**config.mk**
```make
export PLATFORM = asap7
export DESIGN_NAME = watch_counter
export DESIGN_NICKNAME = d
export VERILOG_FILES = /design/src/rtl/watch_counter.sv
export SDC_FILE = /design/constraint.sdc
export NUM_CORES = 1
export LEC_CHECK = 0
export ABC_AREA = 0
export BUFFER_PORTS_ARGS = -buffer_cell BUFx4_ASAP7_75t_R
export CAP_MARGIN = 20
export CELL_PAD_IN_SITES_DETAIL_PLACEMENT = 0
export CELL_PAD_IN_SITES_GLOBAL_PLACEMENT = 2
export CORE_ASPECT_RATIO = 1.4
export CORE_MARGIN = 1
export CORE_UTILIZATION = 37
export CORNER = BC
export CTS_CLUSTER_SIZE = 30
export DETAILED_ROUTE_END_ITERATION = 8
export PLACE_DENSITY_LB_ADDON = 0.1
export SYNTH_ARGS = -nofsm -noshare
export SYNTH_HDL_FRONTEND = slang
export SYNTH_SLANG_ARGS = --single-unit
```
**constraint.sdc**
```tcl
# times in ps, capacitances in fF
create_clock -name clk -period 570 [get_ports clk]
set_input_delay 28.5 -clock clk [delete_from_list [all_inputs] [get_ports clk]]
set_output_delay 28.5 -clock clk [all_outputs]
set_load 3 [all_outputs]
```
**src/rtl/watch_counter.sv**
```systemverilog
// watch_counter: time-of-day/calendar counter (2000..2099) with 1 Hz prescaler and checked loads.
// Optional alarm compare enabled by defining WATCH_ALARM_EN.
module watch_counter #(
  parameter int CLK_HZ = 50000000,
  parameter int PRE_W  = 26
) (
  input  logic        clk,
  input  logic        rst,
  input  logic        en_time,
  input  logic [47:0] bin_time,
`ifdef WATCH_ALARM_EN
  input  logic [7:0]  alarm_hour,
  input  logic [7:0]  alarm_minute,
  input  logic [0:0]  alarm_on,
  output logic        alarm_hit,
`endif
  output logic [7:0]  year,
  output logic [7:0]  month,
  output logic [7:0]  day,
  output logic [7:0]  hour,
  output logic [7:0]  minute,
  output logic [7:0]  second,
  output logic [47:0] time_out,
  output logic        tick_1hz,
  output logic        load_err
);
  function automatic logic [7:0] dim(input logic [7:0] y, input logic [7:0] m);
    return (m == 8'd2) ? ((y[1:0] == 2'd0) ? 8'd29 : 8'd28) :
           (m == 8'd4 || m == 8'd6 || m == 8'd9 || m == 8'd11) ? 8'd30 : 8'd31;
  endfunction
  logic [PRE_W-1:0] pre_q, pre_d;
  logic [7:0] yr_q, mo_q, dy_q, hr_q, mi_q, se_q;
  logic [7:0] yr_d, mo_d, dy_d, hr_d, mi_d, se_d;
  logic [7:0] n_yr, n_mo, n_dy, n_hr, n_mi, n_se;
  logic [7:0] l_yr, l_mo, l_dy, l_hr, l_mi, l_se;
  logic tick_q, tick_d, err_q, err_d;
  logic wrap, valid, load_ok, adv, c_s, c_m, c_h, c_d, c_mo;
  always_comb begin
    {l_yr, l_mo, l_dy, l_hr, l_mi, l_se} = bin_time;
    valid = l_yr <= 8'd99 && l_mo >= 8'd1 && l_mo <= 8'd12 && l_dy >= 8'd1 &&
            l_dy <= dim(l_yr, l_mo) && l_hr <= 8'd23 && l_mi <= 8'd59 && l_se <= 8'd59;
    load_ok = en_time && valid;
    wrap = pre_q == PRE_W'(CLK_HZ - 1);
    adv = wrap && !load_ok;
    pre_d = (load_ok || wrap) ? '0 : pre_q + 1'b1;
    c_s = se_q == 8'd59;
    c_m = c_s && mi_q == 8'd59;
    c_h = c_m && hr_q == 8'd23;
    c_d = c_h && dy_q == dim(yr_q, mo_q);
    c_mo = c_d && mo_q == 8'd12;
    n_se = c_s ? 8'd0 : se_q + 8'd1;
    n_mi = c_s ? (c_m ? 8'd0 : mi_q + 8'd1) : mi_q;
    n_hr = c_m ? (c_h ? 8'd0 : hr_q + 8'd1) : hr_q;
    n_dy = c_h ? (c_d ? 8'd1 : dy_q + 8'd1) : dy_q;
    n_mo = c_d ? (c_mo ? 8'd1 : mo_q + 8'd1) : mo_q;
    n_yr = c_mo ? ((yr_q == 8'd99) ? 8'd0 : yr_q + 8'd1) : yr_q;
    se_d = load_ok ? l_se : adv ? n_se : se_q;
    mi_d = load_ok ? l_mi : adv ? n_mi : mi_q;
    hr_d = load_ok ? l_hr : adv ? n_hr : hr_q;
    dy_d = load_ok ? l_dy : adv ? n_dy : dy_q;
    mo_d = load_ok ? l_mo : adv ? n_mo : mo_q;
    yr_d = load_ok ? l_yr : adv ? n_yr : yr_q;
    tick_d = adv;
    err_d = en_time && !valid;
  end
  always_ff @(posedge clk or negedge rst) begin
    if (!rst) begin
      pre_q  <= '0;
      yr_q   <= 8'd0;
      mo_q   <= 8'd1;
      dy_q   <= 8'd1;
      hr_q   <= 8'd0;
      mi_q   <= 8'd0;
      se_q   <= 8'd0;
      tick_q <= 1'b0;
      err_q  <= 1'b0;
    end else begin
      pre_q  <= pre_d;
      yr_q   <= yr_d;
      mo_q   <= mo_d;
      dy_q   <= dy_d;
      hr_q   <= hr_d;
      mi_q   <= mi_d;
      se_q   <= se_d;
      tick_q <= tick_d;
      err_q  <= err_d;
    end
  end
`ifdef WATCH_ALARM_EN
  logic alarm_q, alarm_d;
  // Compare against the advanced time so the hit lands on the tick that reaches hh:mm:00.
  always_comb alarm_d = adv && alarm_on[0] && n_hr == alarm_hour && n_mi == alarm_minute && n_se == 8'd0;
  always_ff @(posedge clk or negedge rst) begin
    if (!rst) alarm_q <= 1'b0;
    else alarm_q <= alarm_d;
  end
  assign alarm_hit = alarm_q;
`endif
  assign year     = yr_q;
  assign month    = mo_q;
  assign day      = dy_q;
  assign hour     = hr_q;
  assign minute   = mi_q;
  assign second   = se_q;
  assign time_out = {yr_q, mo_q, dy_q, hr_q, mi_q, se_q};
  assign tick_1hz = tick_q;
  assign load_err = err_q;
endmodule

```
==> flow_metrics.py, run 1 <==
metrics = {
    "power": {
        "power_density_nw_per_um2": 3120,
        "leakage_nw": 59.9,
        "switching_share": 0.320,
        "finalPower_uw": 300,
        "seqPwrFrac": 0.443,
        "power.internal_uw": 204,
        "p_clk_frac": 0.434,
        "combPwrFrac": 0.123,
        "p_sw_uw": 96.2,
        "ir_drop_uv": 1010,
    },
    "cells_and_area": {
        "multi_input_area_sq_um": 39.8,
        "mostFrequentLayoutCells": "157 x BUFx4, 76 x DFFASRHQNx1, 76 x TIEHIx1, 73 x INVx1, 58 x AO21x1",
        "regArea_sq_um": 28.8,
        "layout-drive-gt1-share": 0.354,
        "antenna-diode-count": 0,
        "final_common_cell": "BUFx4",
        "nets": 840,
        "n_fill_cell": 1132,
        "syn2layout_area_growth_pct": 25.2,
    },
    "logic_synthesis": {
        "synthSimpleGateAreaFrac": 0.291,
        "synthXorXnorAreaFrac": 0.0396,
        "yosys_register_bits": 76,
        "avgSynthCellArea_sq_um": 0.126,
        "synth_fa_ha_area_frac": 0,
        "ys.flop_type": "DFFASRHQNx1",
        "synthArstFlopShare": 1.00,
        "ys_types": 35,
        "synth_comb_area_leader": "simple AND/OR/NAND/NOR gates",
        "synth_area_sq_um": 77.0,
        "netlist_instances": 611,
        "synth_compound_area_frac": 0.187,
        "ys_warn_count": 1,
        "synth_seq_area_share": 0.374,
    },
    "grt": {
        "overflow": 0,
        "m4_usage": 0.0222,
        "grt_pass1_wl_mm": 3.13,
        "grt_usage": 0.0913,
        "busiest_layer": "M3",
        "use_m2": 0.196,
        "grt_pass1_vias": 6054,
        "grt_max_degree": 77,
        "globalRoutem3Util": 0.196,
    },
    "setup_path": {
        "r2r.worst_path.cells": 7,
        "crit_fanout": 21,
        "cp_slowest_cell": "OR5x1",
        "r2r_setup_slack_ps": 234,
        "cp.arrival_ps": 372,
        "cp-end-kind": "flop",
        "r2r-start": "pre_q[0]",
        "crit_path_start_kind": "flop",
        "required_ps": 606,
        "max_stage_delay_ps": 58,
        "worstSetupPathType": "reg2reg",
        "crit_chain": "OR5x1 -> OR3x1 -> OR5x1 -> AND2x2 -> OR4x1 -> XNOR2x2 -> AND2x2",
        "reg2reg_to": "second[6]",
    },
    "timing": {
        "report.final.slew_viol_count": 0,
        "fmax_ghz": 2.98,
        "relSlewSlack": 0.487,
        "fin_setup_tns_ps": 0,
        "setup_viol": 0,
        "fin_crit_ps": 336,
        "worst_slew_pin_slew_ps": 164,
        "finalCritPeriodShare": 0.589,
        "clock_skew_ps": 3.86,
        "hold_viol_final": 0,
        "rsz0062_at_grt": "false",
    },
    "floorplan": {
        "ios": 149,
        "start_util": 0.378,
        "dieArea_sq_um": 271,
        "row_count": 62,
        "core-area_sq_um": 203,
        "die_h_microns": 19.1,
        "die_w_microns": 14.2,
    },
    "route": {
        "vias_per_cell": 6.90,
        "first_iter_violations": 102,
        "num_vias": 6330,
        "wl_per_cell_microns": 2.19,
        "drc": 0,
        "ant_nets": 0,
        "firstDrtPassIters": 4,
        "dr_wl_m3_mm": 1.06,
        "finalWirelength_mm": 2.01,
        "dr_wl_m4_microns": 126,
        "drt-m2-wl_microns": 747,
    },
    "clocking": {
        "clk_latency_ps": 49,
        "cts_setup_buffers": 0,
        "ctsHtreeMaxLevel": 3,
        "clockBufferDepth": 2,
        "cts_buffers": 9,
        "path_clk_slew_ps": 18,
        "cts_tree": "done",
        "clock_sinks": 76,
        "cts_root_buf": "BUFx4",
    },
    "placed_design": {
        "dp.final_hpwl_mm": 1.56,
        "numPortBuffers": 148,
        "place_congestion": 0.547,
    },
    "min_path": {
        "min_path_type": "in2async",
    },
    "outcome": {
        "status": "complete, no violations",
    },
    "flow_run": {
        "cap_violations": 0,
    },
}
## cell type report
type	count	share of cell area
multi-input cells	392	0.413
flip-flops and latches	76	0.299
repair buffers	161	0.167
well taps	124	0.0375
tie cells	76	0.0345
inverters	73	0.0331
clock buffers	13	0.0136
clock inverters	3	0.00272
## flip-flops by register name, indices dropped and copies added (netlist names)
name      count
second        8
hour          8
year          8
load_err      1
tick_1hz      1
minute        8
month         8
day           8
pre_q        26
## what timing repair did
action	CTS	global route
resized for setup	0	0
endpoints found under the hold margin	12	0
hold buffers	12	0
setup endpoints to repair	0	0
## per-stage QoR
| stage | utilization | cells | instance area [sq um] | hold slack (ps) | worst slack, ps |
|---|---|---|---|---|---|
| detailed placement | 0.462 | 890 | 93.9 | 38.5 | 221 |
| global route | 0.474 | 918 | 96.4 | 5.28 | 224 |
| CTS | 0.474 | 918 | 96.4 | 7.39 | 237 |
| finish | 0.474 | 918 | 96.4 | 4.45 | 234 |
| floorplan | - | 686 | 80.2 | 2.71 | 259 |
| global placement | 0.462 | 890 | 93.9 | 38.1 | 226 |
## cell usage after synthesis, types with 4 or more instances
| master | n | area share |
|---|---|---|
| NAND2x1 | 24 | 0.027 |
| AND5x1 | 9 | 0.014 |
| DFFASRHQNx1 | 76 | 0.37 |
| OA21x2 | 24 | 0.032 |
| OR2x2 | 22 | 0.025 |
| AO22x1 | 7 | 0.012 |
| OA211x2 | 4 | 0.0061 |
| NOR2x1 | 27 | 0.031 |
| OR4x1 | 21 | 0.028 |
| OAI21x1 | 19 | 0.029 |
| AOI21x1 | 11 | 0.017 |
| XOR2x2 | 9 | 0.019 |
| AND4x1 | 10 | 0.013 |
| BUFx2 | 67 | 0.063 |
| AND3x1 | 36 | 0.041 |
| AO21x1 | 58 | 0.066 |
| INVx1 | 73 | 0.041 |
| OR5x1 | 20 | 0.030 |
| AND2x2 | 29 | 0.033 |
| XNOR2x2 | 10 | 0.021 |
| OR3x1 | 36 | 0.041 |
## worst max-delay path: cells and delay by family (launching register included)
kind	cells	cell delay [ps]
flip-flops	1	55
AND/OR/NAND/NOR	6	238
XOR/XNOR	1	21
## cell families (layout without fill, tap and decap cells)
logic type,Yosys count,in the layout
AOI/OAI and AO/OA,135,135
xor gates and xnor gates,19,19
buffers and inverters,142,250
DFF,76,76
other,1,76
and+or+nand+nor,238,238
## power groups by stage
stage,logic [mW],registers [mW],clock network (mW)
final,0.0370,0.133,0.130
after global routing,0.0391,0.133,0.137
after CTS,0.0370,0.133,0.132
after detailed placement,0.0351,0.137,0
after global placement,0.0350,0.137,0
after floorplan,0.0147,0.136,0
## worst max-delay path by stage
stage | start | end | slack (ps) | cells after the start
global route | pre_q[0] | second[6] | 224 | 7
floorplan | pre_q[0] | pre_q[20] | 259 | 9
CTS | pre_q[0] | second[6] | 237 | 7
finish | pre_q[0] | second[6] | 234 | 7
detailed placement | bin_time[36] | day[7] | 221 | 9
global placement | bin_time[36] | day[7] | 226 | 9
## metal layers
layer  share of wire  vias up
M3              0.53      318
M7                 0        -
M5             0.038        0
M4             0.063       93
M1                 -     2357
M2              0.37     3562
M6                 0        0
Note: power is estimated with default switching activity, not from simulation.
==> run 2: changes to the inputs <==
--- a/config.mk
+++ b/config.mk
@@ -12,7 +12,7 @@
 export CELL_PAD_IN_SITES_GLOBAL_PLACEMENT = 2
 export CORE_ASPECT_RATIO = 1.4
 export CORE_MARGIN = 1
-export CORE_UTILIZATION = 37
+export CORE_UTILIZATION = 34
 export CORNER = BC
 export CTS_CLUSTER_SIZE = 30
 export DETAILED_ROUTE_END_ITERATION = 8
==> constraint.sdc (replaced) <==
# times in ps, capacitances in fF
create_clock -name clk -period 320 [get_ports clk]
set_input_delay 16 -clock clk [delete_from_list [all_inputs] [get_ports clk]]
set_output_delay 16 -clock clk [all_outputs]
set_load 3 [all_outputs]
==> flow_metrics.py, run 2 (same netlist as run 1, synthesis figures left out) <==
metrics = {
    "power": {
        "leakage_nw": 64.3,
        "finalPower_uw": 556,
        "power_density_nw_per_um2": 5490,
        "ir_drop_uv": 2050,
    },
    "floorplan": {
        "core-area_sq_um": 223,
        "die_h_microns": 19.8,
        "start_util": 0.346,
        "ios": 149,
        "die_w_microns": 14.7,
        "dieArea_sq_um": 291,
        "row_count": 65,
    },
    "timing": {
        "fin_crit_ps": 300,
        "fmax_ghz": 3.34,
        "relSlewSlack": 0.513,
        "clock_skew_ps": 5.06,
        "setup_viol": 0,
        "fin_setup_tns_ps": 0,
        "worst_slew_pin_slew_ps": 156,
        "finalWorstSetupSlack_ps": 20.1,
        "rsz0062_at_grt": "false",
        "holdWs_ps": 5.36,
        "hold_viol_final": 0,
        "report.final.slew_viol_count": 0,
        "finalCritPeriodShare": 0.937,
    },
    "placed_design": {
        "detailedPlace.worstSlack_ps": 22.4,
        "place_area_sq_um": 95.9,
        "place_congestion": 0.553,
        "dp.final_hpwl_mm": 1.62,
        "dp.cells": 916,
        "numPortBuffers": 148,
    },
    "clocking": {
        "path_clk_slew_ps": 21,
        "ctsHtreeMaxLevel": 3,
        "cts_root_buf": "BUFx4",
        "cts_tree": "done",
        "cts_buffers": 9,
        "cts_setup_buffers": 0,
        "clock_sinks": 76,
        "clk_latency_ps": 51,
        "cts_resized": 0,
        "clockBufferDepth": 2,
        "cts_hold_buffers": 45,
    },
    "setup_path": {
        "r2r.worst_path.cells": 8,
        "crit_fanout": 7,
        "crit_start": "pre_q[2]",
        "crit_path_start_kind": "flop",
        "cp.arrival_ps": 338,
        "max_stage_delay_ps": 52,
        "r2r-start": "pre_q[2]",
        "cp_common_cell": "OR5x1",
        "crit_end": "pre_q[25]",
        "worstSetupPathType": "reg2reg",
        "path_buf_inv": 0,
        "required_ps": 359,
        "r2r_setup_slack_ps": 20,
        "cp.depth": 8,
        "crit_family": "simple AND/OR/NAND/NOR gates",
        "crit_chain": "OR5x1 -> OR5x1 -> OR5x1 -> OR2x2 -> OR3x1 -> OR2x2 -> XOR2x2 -> AND2x4",
        "cp-end-kind": "flop",
        "reg2reg_to": "pre_q[25]",
        "cp_slowest_cell": "DFFASRHQNx1",
    },
    "route": {
        "vias_per_cell": 6.73,
        "ant_nets": 0,
        "drc": 0,
        "first_iter_violations": 157,
        "dr_wl_m4_microns": 136,
        "drt-m2-wl_microns": 740,
        "firstDrtPassIters": 4,
        "num_vias": 6582,
        "finalWirelength_mm": 2.09,
        "dr_wl_m3_mm": 1.10,
        "wl_per_cell_microns": 2.14,
    },
    "cells_and_area": {
        "syn2layout_area_growth_pct": 31.7,
        "final_area_sq_um": 101,
        "layout.cells.non_filler": 978,
        "nets": 894,
        "largest_register_ffs": 26,
        "antenna-diode-count": 0,
        "utilization": 0.455,
        "layout-drive-gt1-share": 0.395,
        "largest-register": "pre_q",
        "mostFrequentLayoutCells": "157 x BUFx4, 76 x DFFASRHQNx1, 76 x TIEHIx1, 73 x INVx1, 58 x AO21x1",
        "final_common_cell": "BUFx4",
    },
    "grt": {
        "grt_max_degree": 77,
        "grt_pass1_vias": 6443,
        "grt_usage": 0.0877,
        "overflow": 0,
        "grt_pass1_wl_mm": 3.23,
    },
    "min_path": {
        "min_path_type": "in2reg",
    },
    "flow_run": {
        "cap_violations": 0,
    },
    "outcome": {
        "status": "complete, no violations",
    },
}
## run 2: worst reg2reg max path: stages (launching register included)
cell	delay [ps]
DFFASRHQNx1	52
OR5x1	47
OR5x1	39
OR5x1	36
OR2x2	27
OR3x1	29
OR2x2	21
XOR2x2	25
AND2x4	13
## run 2: how the worst min path moves through the flow
stage	startpoint	endpoint	slack (ps)	cells past startpoint
finish	bin_time[16]	hour[0]	5	5
CTS	rst	pre_q[25]	4	2
global placement	bin_time[1]	second[1]	37	2
detailed placement	bin_time[1]	second[1]	38	2
global route	bin_time[16]	hour[0]	4	5
floorplan	rst	day[0]	-10	0
## run 2: layer usage
| metal | vias up | GRT usage | share of wire |
|---|---|---|---|
| M3 | 360 | 0.194 | 0.53 |
| M1 | 2465 | - | - |
| M7 | - | 0 | 0 |
| M2 | 3654 | 0.180 | 0.35 |
| M6 | 0 | 0 | 0 |
| M5 | 0 | 0.0340 | 0.053 |
| M4 | 103 | 0.0170 | 0.065 |
## run 2: power by group
group / internal, mW / switching [mW]
Sequential: 0.231 / 0.00597
Combinational: 0.0402 / 0.0347
Clock: 0.0857 / 0.159
## run 2: layout make-up
class,count,area (sq um)
fillers,1227,121
multi-input cells,392,39.8
flip-flops and latches,76,28.8
repair buffers,215,20.4
well taps,130,3.79
tie cells,76,3.32
inverters,73,3.19
clock inverters,7,1.14
clock buffers,9,0.919
